**src/rtl/acc_requant_stage.sv**
```systemverilog
// acc_requant_stage: accumulates signed MAC partial sums until a last-beat
// marker, then requantizes the total with a runtime scale and shift
// (round half up), saturates it to signed 8 bits and hands it downstream
// over a valid/ready handshake. Every output is driven straight from a flop.
module acc_requant_stage #(
  parameter int ACC_W   = 32,
  parameter int SUM_W   = 36,
  parameter int SCALE_W = 8
) (
  input  logic               clk,
  input  logic               rst,
  input  logic               in_valid,
  output logic               in_ready,
  input  logic [ACC_W-1:0]   acc_in,
  input  logic               in_last,
  input  logic [SCALE_W-1:0] scale,
  input  logic [4:0]         shift,
  output logic               out_valid,
  input  logic               out_ready,
  output logic [7:0]         data_out,
  output logic               out_sat
);

  localparam int PROD_W = SUM_W + SCALE_W + 1;
  localparam logic signed [SUM_W-1:0] SUM_MAX = {1'b0, {(SUM_W-1){1'b1}}};
  localparam logic signed [SUM_W-1:0] SUM_MIN = {1'b1, {(SUM_W-1){1'b0}}};
  localparam logic signed [PROD_W:0]  RES_MAX = (PROD_W+1)'(127);
  localparam logic signed [PROD_W:0]  RES_MIN = (PROD_W+1)'(-128);

  typedef enum logic [1:0] {ACC, MUL, RND, OUT} state_t;

  state_t                    r_state;
  state_t                    w_nextState;

  logic signed [SUM_W-1:0]   r_sum;
  logic signed [SUM_W-1:0]   r_total;
  logic [SCALE_W-1:0]        r_scale;
  logic [4:0]                r_shift;
  logic signed [PROD_W-1:0]  r_prod;
  logic                      r_inReady;
  logic                      r_outValid;
  logic                      r_outSat;
  logic [7:0]                r_dataOut;

  logic                      w_accept;
  logic signed [SUM_W:0]     w_sumWide;
  logic signed [SUM_W-1:0]   w_sumSat;
  logic signed [PROD_W-1:0]  w_prod;
  logic signed [PROD_W:0]    w_half;
  logic signed [PROD_W:0]    w_rounded;
  logic signed [PROD_W:0]    w_shifted;
  logic [7:0]                w_clamped;
  logic                      w_clampSat;

  assign w_accept  = in_valid && r_inReady;
  assign w_sumWide = {r_sum[SUM_W-1], r_sum}
                   + {{(SUM_W+1-ACC_W){acc_in[ACC_W-1]}}, acc_in};
  assign w_prod    = PROD_W'(r_total) * PROD_W'($signed({1'b0, r_scale}));
  assign w_rounded = {r_prod[PROD_W-1], r_prod} + w_half;
  assign w_shifted = w_rounded >>> r_shift;

  // Saturating accumulator add: one guard bit detects overflow, then pin to the rail
  always_comb begin
    w_sumSat = w_sumWide[SUM_W-1:0];
    if (w_sumWide[SUM_W] != w_sumWide[SUM_W-1]) begin
      w_sumSat = w_sumWide[SUM_W] ? SUM_MIN : SUM_MAX;
    end
  end

  // Rounding bias of half an LSB of the shifted result, none when shift is 0
  always_comb begin
    w_half = '0;
    if (r_shift != 5'd0) begin
      w_half = {{PROD_W{1'b0}}, 1'b1} << (r_shift - 5'd1);
    end
  end

  // Clamp the rounded result into signed 8 bits and flag any clipping
  always_comb begin
    w_clamped  = w_shifted[7:0];
    w_clampSat = 1'b0;
    if (w_shifted > RES_MAX) begin
      w_clamped  = 8'h7F;
      w_clampSat = 1'b1;
    end else if (w_shifted < RES_MIN) begin
      w_clamped  = 8'h80;
      w_clampSat = 1'b1;
    end
  end

  // Next-state logic: accumulate, multiply, round, then hold until taken
  always_comb begin
    w_nextState = r_state;
    case (r_state)
      ACC:     if (w_accept && in_last) w_nextState = MUL;
      MUL:     w_nextState = RND;
      RND:     w_nextState = OUT;
      OUT:     if (out_ready) w_nextState = ACC;
      default: w_nextState = ACC;
    endcase
  end

  // State register
  always_ff @(posedge clk) begin
    if (rst) r_state <= ACC;
    else     r_state <= w_nextState;
  end

  // Datapath and registered outputs; in_ready is precomputed from the next state
  always_ff @(posedge clk) begin
    if (rst) begin
      r_sum      <= '0;
      r_total    <= '0;
      r_scale    <= '0;
      r_shift    <= '0;
      r_prod     <= '0;
      r_inReady  <= 1'b1;
      r_outValid <= 1'b0;
      r_dataOut  <= '0;
      r_outSat   <= 1'b0;
    end else begin
      r_inReady <= (w_nextState == ACC);
      case (r_state)
        ACC: begin
          if (w_accept) begin
            if (in_last) begin
              r_total <= w_sumSat;
              r_scale <= scale;
              r_shift <= shift;
              r_sum   <= '0;
            end else begin
              r_sum   <= w_sumSat;
            end
          end
        end
        MUL: r_prod <= w_prod;
        RND: begin
          r_dataOut  <= w_clamped;
          r_outSat   <= w_clampSat;
          r_outValid <= 1'b1;
        end
        OUT: if (out_ready) r_outValid <= 1'b0;
        default: ;
      endcase
    end
  end

  assign in_ready  = r_inReady;
  assign out_valid = r_outValid;
  assign data_out  = r_dataOut;
  assign out_sat   = r_outSat;

endmodule
```
**config.mk**
```make
export PLATFORM = asap7
export DESIGN_NAME = acc_requant_stage
export DESIGN_NICKNAME = d
export VERILOG_FILES = /design/src/rtl/acc_requant_stage.sv
export SDC_FILE = /design/constraint.sdc
export NUM_CORES = 1
export LEC_CHECK = 0
export BUFFER_PORTS_ARGS = -buffer_cell BUFx4_ASAP7_75t_R
export CORE_MARGIN = 1.5
export CORE_UTILIZATION = 65
export CORNER = WC
export DETAILED_ROUTE_END_ITERATION = 12
export GPL_TIMING_DRIVEN = 0
export PLACE_DENSITY = 0.84
export SLEW_MARGIN = 10
export SYNTH_ARGS = -nofsm -noshare
export SYNTH_HDL_FRONTEND = slang
export SYNTH_SLANG_ARGS = --single-unit
```
**constraint.sdc**
```tcl
# times in ps, capacitances in fF
create_clock -name clk -period 4080 [get_ports clk]
set_input_delay 1020 -clock clk [delete_from_list [all_inputs] [get_ports clk]]
set_output_delay 1020 -clock clk [all_outputs]
set_load 2 [all_outputs]
```
==> results of run 1 <==
critical path, stage by stage:
cell     delay [ps]
BUFx4            40
AO22x1           41
AO22x1           48
AO31x2           36
AO221x1          49
BUFx2            37
AO21x1           43
AO21x1           54
AOI21x1          36
OA211x2          52
OA21x2           39
AOI21x1          23
AO21x1           41
AO21x1           39
OA211x2          58
AO21x1           33
OA21x2           30
FAx1            157
BUFx2            69
AND2x2           51
BUFx2            51
BUFx2            57
OA21x2           53
OAI22x1          24
AND2x2           35
through the flow:
| stage | setup WS, ps | area [sq um] | util [%] | hold WS, ps | total power (W) |
|---|---|---|---|---|---|
| final | 1942 | 417.8 | 68.76 | 97.69 | 0.0001920 |
| after global routing | 1921 | 417.8 | 68.76 | 100.9 | 0.0001963 |
| after CTS | 1952 | 417.8 | 68.76 | 97.47 | 0.0001903 |
| after detailed placement | 1839 | 410.4 | 67.54 | 97.01 | 0.0001480 |
| after global placement | 1839 | 410.4 | 67.54 | 97.06 | 0.0001473 |
| after floorplan | 2018 | 399.0 | - | 86.11 | 0.0001318 |
per-layer routing:
metal  vias to the layer above  global-route usage (%)
M1                       11680                       -
M2                       17890                   33.26
M3                        3066                   35.96
M4                         464                   3.990
M5                          16                   6.057
M6                           0                       0
M7                           -                       0
registers in the layout (all words and copies together) (netlist names):
register and cells:
data_out 8, in_ready 1, out_sat 1, out_valid 1, r_prod 45, r_scale 8
r_shift 5, r_state 2, r_sum 36, r_total 36
power groups by stage:
stage | combinational, W | sequential (W) | clock [W]
2_1_floorplan | 0.0000899 | 0.0000418 | 0
3_3_place_gp | 0.000105 | 0.0000423 | 0
3_5_place_dp | 0.000106 | 0.0000423 | 0
4_1_cts | 0.000106 | 0.0000414 | 0.0000429
5_1_grt | 0.000111 | 0.0000416 | 0.0000441
6_report | 0.000108 | 0.0000414 | 0.0000429
path summary, 6_finish.rpt:
check | slack, ps | depth (start not counted) | from | endpoint
max | 1942 | 25 | acc_in[1] | r_sum[19]$_SDFFE_PP0P_
min | 98 | 2 | out_valid$_SDFFE_PP0P_ | out_valid$_SDFFE_PP0P_
max reg2reg | 2572 | 26 | r_scale[1]$_SDFFE_PP0P_ | r_prod[44]$_SDFFE_PP0P_
min reg2reg | 98 | 2 | out_valid$_SDFFE_PP0P_ | out_valid$_SDFFE_PP0P_
cell type report:
class	count	area share (%)
clock inverter	9	0.2582
clock buffer	22	1.507
inverter	504	5.287
buffer	327	5.943
tap	182	1.270
sequential	143	9.980
multi-input combinational	2602	74.29
timing repair buffer	60	1.466
kinds of logic after synthesis:
group / Yosys count / share of synthesized area, %
AOI/OAI and AO/OA: 804 / 25.14
DFF: 143 / 10.45
xor gates and xnor gates: 262 / 10.54
buffers and inverters: 831 / 11.76
adders and majority gates: 297 / 13.62
and+or+nand+nor: 1239 / 28.49
synthesized netlist by cell type, drive strengths merged, types with 11 or more instances:
cell type,instances,area (sq um)
AND4,55,5.613
NAND3,14,2.245
FA,211,43.07
AO32,17,1.983
OAI21,43,5.016
AOI22,16,2.333
XNOR2,190,30.50
OR4,70,7.144
AO22,16,2.100
NOR2,332,29.04
OR3,122,10.67
OA22,11,1.604
AOI21,58,6.765
OR2,138,12.07
AND2,155,13.62
AO21,177,15.51
MAJ,86,11.28
NOR3,16,2.566
OAI22,43,6.269
AO221,29,4.228
AND5,19,2.216
NAND2,184,16.10
DFFHQN,143,41.70
OR5,23,2.683
AO31,13,3.033
XOR2,72,11.55
BUF,327,24.83
OA31,21,4.593
OA211,148,17.26
INV,504,22.09
OA21,121,12.35
AO211,17,3.966
AND3,111,9.710
AOI221,19,3.878
AOI211,37,6.474
==> reports/qor.txt, run 1 <==
Final WL: 10720 um
Finished Layout Cells: 3849
Worst clock skew: 9.609 ps
WL per Instance: 2.785 um
Syn Nets: 3837
P_leak: 5592 nW
Post_cts resized: 0
Cells after DPL: 3818
Setup-failing EPs final: 0
Share of layout cells above drive strength 1: 38.45%
Vias in the first global route: 29750
Top sig layer: M6
Post-synth ARST share: 0%
Gr usage total: 16.38%
Post-route minimum period: 2138 ps
DP HPWL: 8733 um
WL M3: 5531 um
Seq. cell area: 41.70 sq um
Power per cell area: 459.6 nW/um^2
Final Hold Viols: 0
Internal power: 0.0001103 W
Sequential Power Share: 21.6%
Crit start category: input pin
Status: finished clean
Peak supply drop: 409.3 uV
Yosys cell types: 49
Synthesized area per cell: 0.1116 sq um
Seq/Total Area, Yosys: 10.45%
Worst skew pair latency: 118 ps
DRC Markers: 0
Total of max-cap violations: 0
CTS tree: built
Maximum clock insertion buffer count: 2
Root Driver: BUFx8
P_sw: 0.00007617 W
Data required, critical path: 4166 ps
Layout fillers: 3247
TritonCTS buffer count: 17
Router iterations before antenna repair: 5
Clock slew at reported path FFs: 20 ps
Cells after Synth: 3576
M4 WL: 1522 um
Slew Viols, Final: 0
Layout area overhead: 4.714%
First-pass GRT wire length: 15960 um
Vias: 33110
# IOs: 61
Ys flop type: DFFHQNx1
Synthesized flop and latch total: 143
WL M2: 3002 um
Part of the cycle the worst path needs: 52.40%
Crit. End Element: flop
RSZ-0062 raised after global routing: false
CP arrival: 2224 ps
Clock power share: 22.3%
Ys Warns: 1
CP Max Fanout: 10
Die ar.: 771.5 sq um
Vias/cell: 8.603
Die Span Y: 27.78 um
Antenna Violating Nets Remaining: 0
Gr ovfl total: 0
Final net count: 3916
CP Class: input pin to flop
Routability cong.: 0.6911
Leading cell type in the layout, fill and taps excluded: INVx1
Post-Syn Area: 399.0 sq um
Commonest non-fill, non-tap cells in the layout: 502 x INVx1, 332 x NOR2x1, 299 x BUFx2, 211 x FAx1, 188 x XNOR2x2
Largest net degree at the start of global routing: 17
Multi-input logic area: 310.4 sq um
TritonCTS Sinks: 143
Max_slew headroom: 30.44%
Core Area: 607.7 sq um
Hold WC Path Type: flop to flop
Die Width: 27.78 um
# port buffers: 60
Starting density of the core: 65.66%
Sw Share: 39.66%
TNS Setup: 0 ps
FP Rows: 91
Cts hold-fix bufs: 0
Drt initial violations: 843
Antenna cells: 0
Htree depth: 4
Slew @ Worst Pin: 222.6 ps
Post-CTS Setup Repair Bufs: 0
Combinational share of power: 56.1%
FMAX: 0.4677 GHz
No activity file was read; power rests on OpenSTA's default activity.
==> run 2: changes to the inputs <==
--- a/config.mk
+++ b/config.mk
@@ -7,11 +7,11 @@
 export LEC_CHECK = 0
 export BUFFER_PORTS_ARGS = -buffer_cell BUFx4_ASAP7_75t_R
 export CORE_MARGIN = 1.5
-export CORE_UTILIZATION = 65
+export CORE_UTILIZATION = 59
 export CORNER = WC
 export DETAILED_ROUTE_END_ITERATION = 12
 export GPL_TIMING_DRIVEN = 0
-export PLACE_DENSITY = 0.84
+export PLACE_DENSITY = 0.81
 export SLEW_MARGIN = 10
 export SYNTH_ARGS = -nofsm -noshare
 export SYNTH_HDL_FRONTEND = slang
==> constraint.sdc (replaced) <==
# times in ps, capacitances in fF
create_clock -name clk -period 1880 [get_ports clk]
set_input_delay 470 -clock clk [delete_from_list [all_inputs] [get_ports clk]]
set_output_delay 470 -clock clk [all_outputs]
set_load 2 [all_outputs]
==> run 2 against run 1 <==
Sequential cell count stayed put; first-iteration DRC count is 3.4% lower; die area is 9.0% higher; critical path depth stayed put.
==> reports/qor.txt, run 2 (synthesized netlist as in run 1, its figures left out) <==
Worst R2R Start: r_scale[1]$_SDFFE_PP0P_
Vias: 32950 (-0.48%)
Final Hold Viols: 0 (unchanged)
TritonCTS Sinks: 143 (unchanged)
Vias in the first global route: 29300 (-1.5%)
Slowest CP cell: FAx1
Vias/cell: 8.436 (-1.9%)
Post-route minimum period: 1568 ps
# IOs: 61 (unchanged)
Hold Path Sink: out_valid$_SDFFE_PP0P_
Crit. End Element: flop
Antenna cells: 0 (unchanged)
Layout fillers: 3609 (+11%)
CP Class: input pin to flop
Layout area overhead: 5.382%
Power per cell area: 1002 nW/um^2 (+120%)
FP Rows: 95 (+4.4%)
CP bufs+invs: 5 (unchanged)
Gr ovfl total: 0 (unchanged)
First-pass GRT wire length: 15940 um (-0.10%)
# port buffers: 60 (unchanged)
TritonCTS buffer count: 17 (unchanged)
Root Driver: BUFx8
Die ar.: 841.3 sq um (+9.0%)
Worst clock skew: 11.13 ps (+1.522 ps)
RSZ-0062 raised after global routing: false
CP max stage delay: 144 ps (-13 ps)
Gr usage total: 15.08% (-1.3 points)
Leading cell type in the layout, fill and taps excluded: INVx1
Crit path from: acc_in[3]
DRC Markers: 0 (unchanged)
Cts hold-fix bufs: 0 (unchanged)
Die Width: 29.01 um (+4.4%)
Slew @ Worst Pin: 217.0 ps (-5.554 ps)
Maximum clock insertion buffer count: 2 (unchanged)
Worst r2r dst: r_prod[44]$_SDFFE_PP0P_
Final WL: 10760 um (+0.40%)
Clock slew at reported path FFs: 20 ps (about the same)
Share of layout cells above drive strength 1: 38.47% (about the same)
Drt initial violations: 814 (-3.4%)
Worst skew pair latency: 119 ps (+2 ps)
Largest Register: r_prod
Router iterations before antenna repair: 5 (unchanged)
WL M2: 3094 um (+3.1%)
Max_slew headroom: 32.17% (+1.7 points)
Min-delay src: out_valid$_SDFFE_PP0P_
Peak supply drop: 730.9 uV (+79%)
Post_cts resized: 0 (unchanged)
Die Span Y: 29.01 um (+4.4%)
Core Util, Final: 63.11% (-5.6 points)
M4 WL: 1500 um (-1.4%)
Antenna Violating Nets Remaining: 0 (unchanged)
TNS Setup: 0 ps (unchanged)
Post-CTS Setup Repair Bufs: 0 (unchanged)
Total of max-cap violations: 0 (unchanged)
WL M3: 5492 um (-0.71%)
Part of the cycle the worst path needs: 83.41%
R2R cell count: 26 (unchanged)
Top flop regs: r_prod x45, r_sum x36, r_total x36
Max reg flops: 45 (unchanged)
Reg2Reg Setup Slack: 379 ps (-2193 ps)
Largest net degree at the start of global routing: 17 (unchanged)
Routability cong.: 0.7128 (+3.1%)
WL per Instance: 2.756 um (-1.1%)
Crit start category: input pin
Starting density of the core: 59.89% (-5.8 points)
FMAX: 0.6377 GHz
Setup-failing EPs final: 0 (unchanged)
Slew Viols, Final: 0 (unchanged)
Htree depth: 4 (unchanged)
Most numerous cell on the critical path: AO21x1
Data required, critical path: 1967 ps (-2199 ps)
Hold Crit Depth: 2 (unchanged)
Status: finished clean
CP Max Fanout: 10 (unchanged)
Hold WC Path Type: flop to flop
P_leak: 5615 nW (+0.43%)
DP HPWL: 8804 um (+0.81%)
CP arrival: 1655 ps (-569 ps)
Commonest non-fill, non-tap cells in the layout: 502 x INVx1, 332 x NOR2x1, 298 x BUFx2, 211 x FAx1, 188 x XNOR2x2
Delay-heaviest family, CP: compound AO/OA/AOI/OAI gates
CTS tree: built
Core Area: 666.2 sq um (+9.6%)
Final net count: 3916 (unchanged)
run 2: worst register-to-register path, stage delays in order (launching register included):
cell      delay, ps
DFFHQNx1         99
BUFx2            76
BUFx2            81
OR2x2            55
FAx1             91
FAx1            154
INVx1            65
OR3x1            38
AO21x1           46
AND4x1           51
BUFx2            34
FAx1             40
OR2x2            50
AO31x2           33
MAJx2            44
OA21x2           41
OA21x2           43
OA21x2           42
OA21x2           43
OA21x2           46
OA31x2           47
OA31x2           47
OA211x2          56
OR2x2            50
OAI22x1          31
AND4x1           50
OR2x2            30
run 2: layout make-up:
cell class	instances	area [sq um]	share of cell area (%)
buffer	327	24.83	5.905
inverter	504	22.09	5.253
clock buffer	27	7.655	1.820
timing repair buffer	60	6.124	1.456
tap	238	6.940	1.650
clock inverter	5	0.7582	0.1803
multi-input combinational	2602	310.4	73.82
sequential	143	41.70	9.917
run 2: worst max path at each step:
stage / end / cells past startpoint
after floorplan: r_sum[34]$_SDFFE_PP0P_ / 23
after global placement: r_sum[19]$_SDFFE_PP0P_ / 25
after detailed placement: r_sum[17]$_SDFFE_PP0P_ / 25
after CTS: r_sum[17]$_SDFFE_PP0P_ / 25
after global routing: r_sum[17]$_SDFFE_PP0P_ / 25
final: r_sum[17]$_SDFFE_PP0P_ / 25
run 2: through the flow:
stage	instance area, sq um	std cells	hold WS (ps)	power, W	setup WS (ps)
global placement	412.1	3874	97.54	0.0003139	211.7
floorplan	399.0	3576	86.11	0.0002797	367.9
global route	420.5	3906	101.5	0.0004309	277.2
finish	420.5	3906	97.92	0.0004214	311.9
CTS	420.5	3906	98.30	0.0004182	319.0
detailed placement	412.1	3874	97.85	0.0003152	204.6
run 2: where the power goes:
group	internal (W)	switching, W
clock network	0.0000695	0.0000343
logic	0.0000982	0.000125
registers	0.0000828	0.00000615
total	0.000251	0.000165
run 2: routing by layer:
| layer | vias up | part of all wire, % | global-route usage, % |
|---|---|---|---|
| M7 | - | 0.028 | 0.02001 |
| M6 | 6 | 0.056 | 0 |
| M5 | 12 | 6.2 | 5.720 |
| M4 | 426 | 14 | 4.076 |
| M3 | 2982 | 51 | 32.58 |
| M2 | 17850 | 29 | 30.76 |
| M1 | 11680 | - | - |
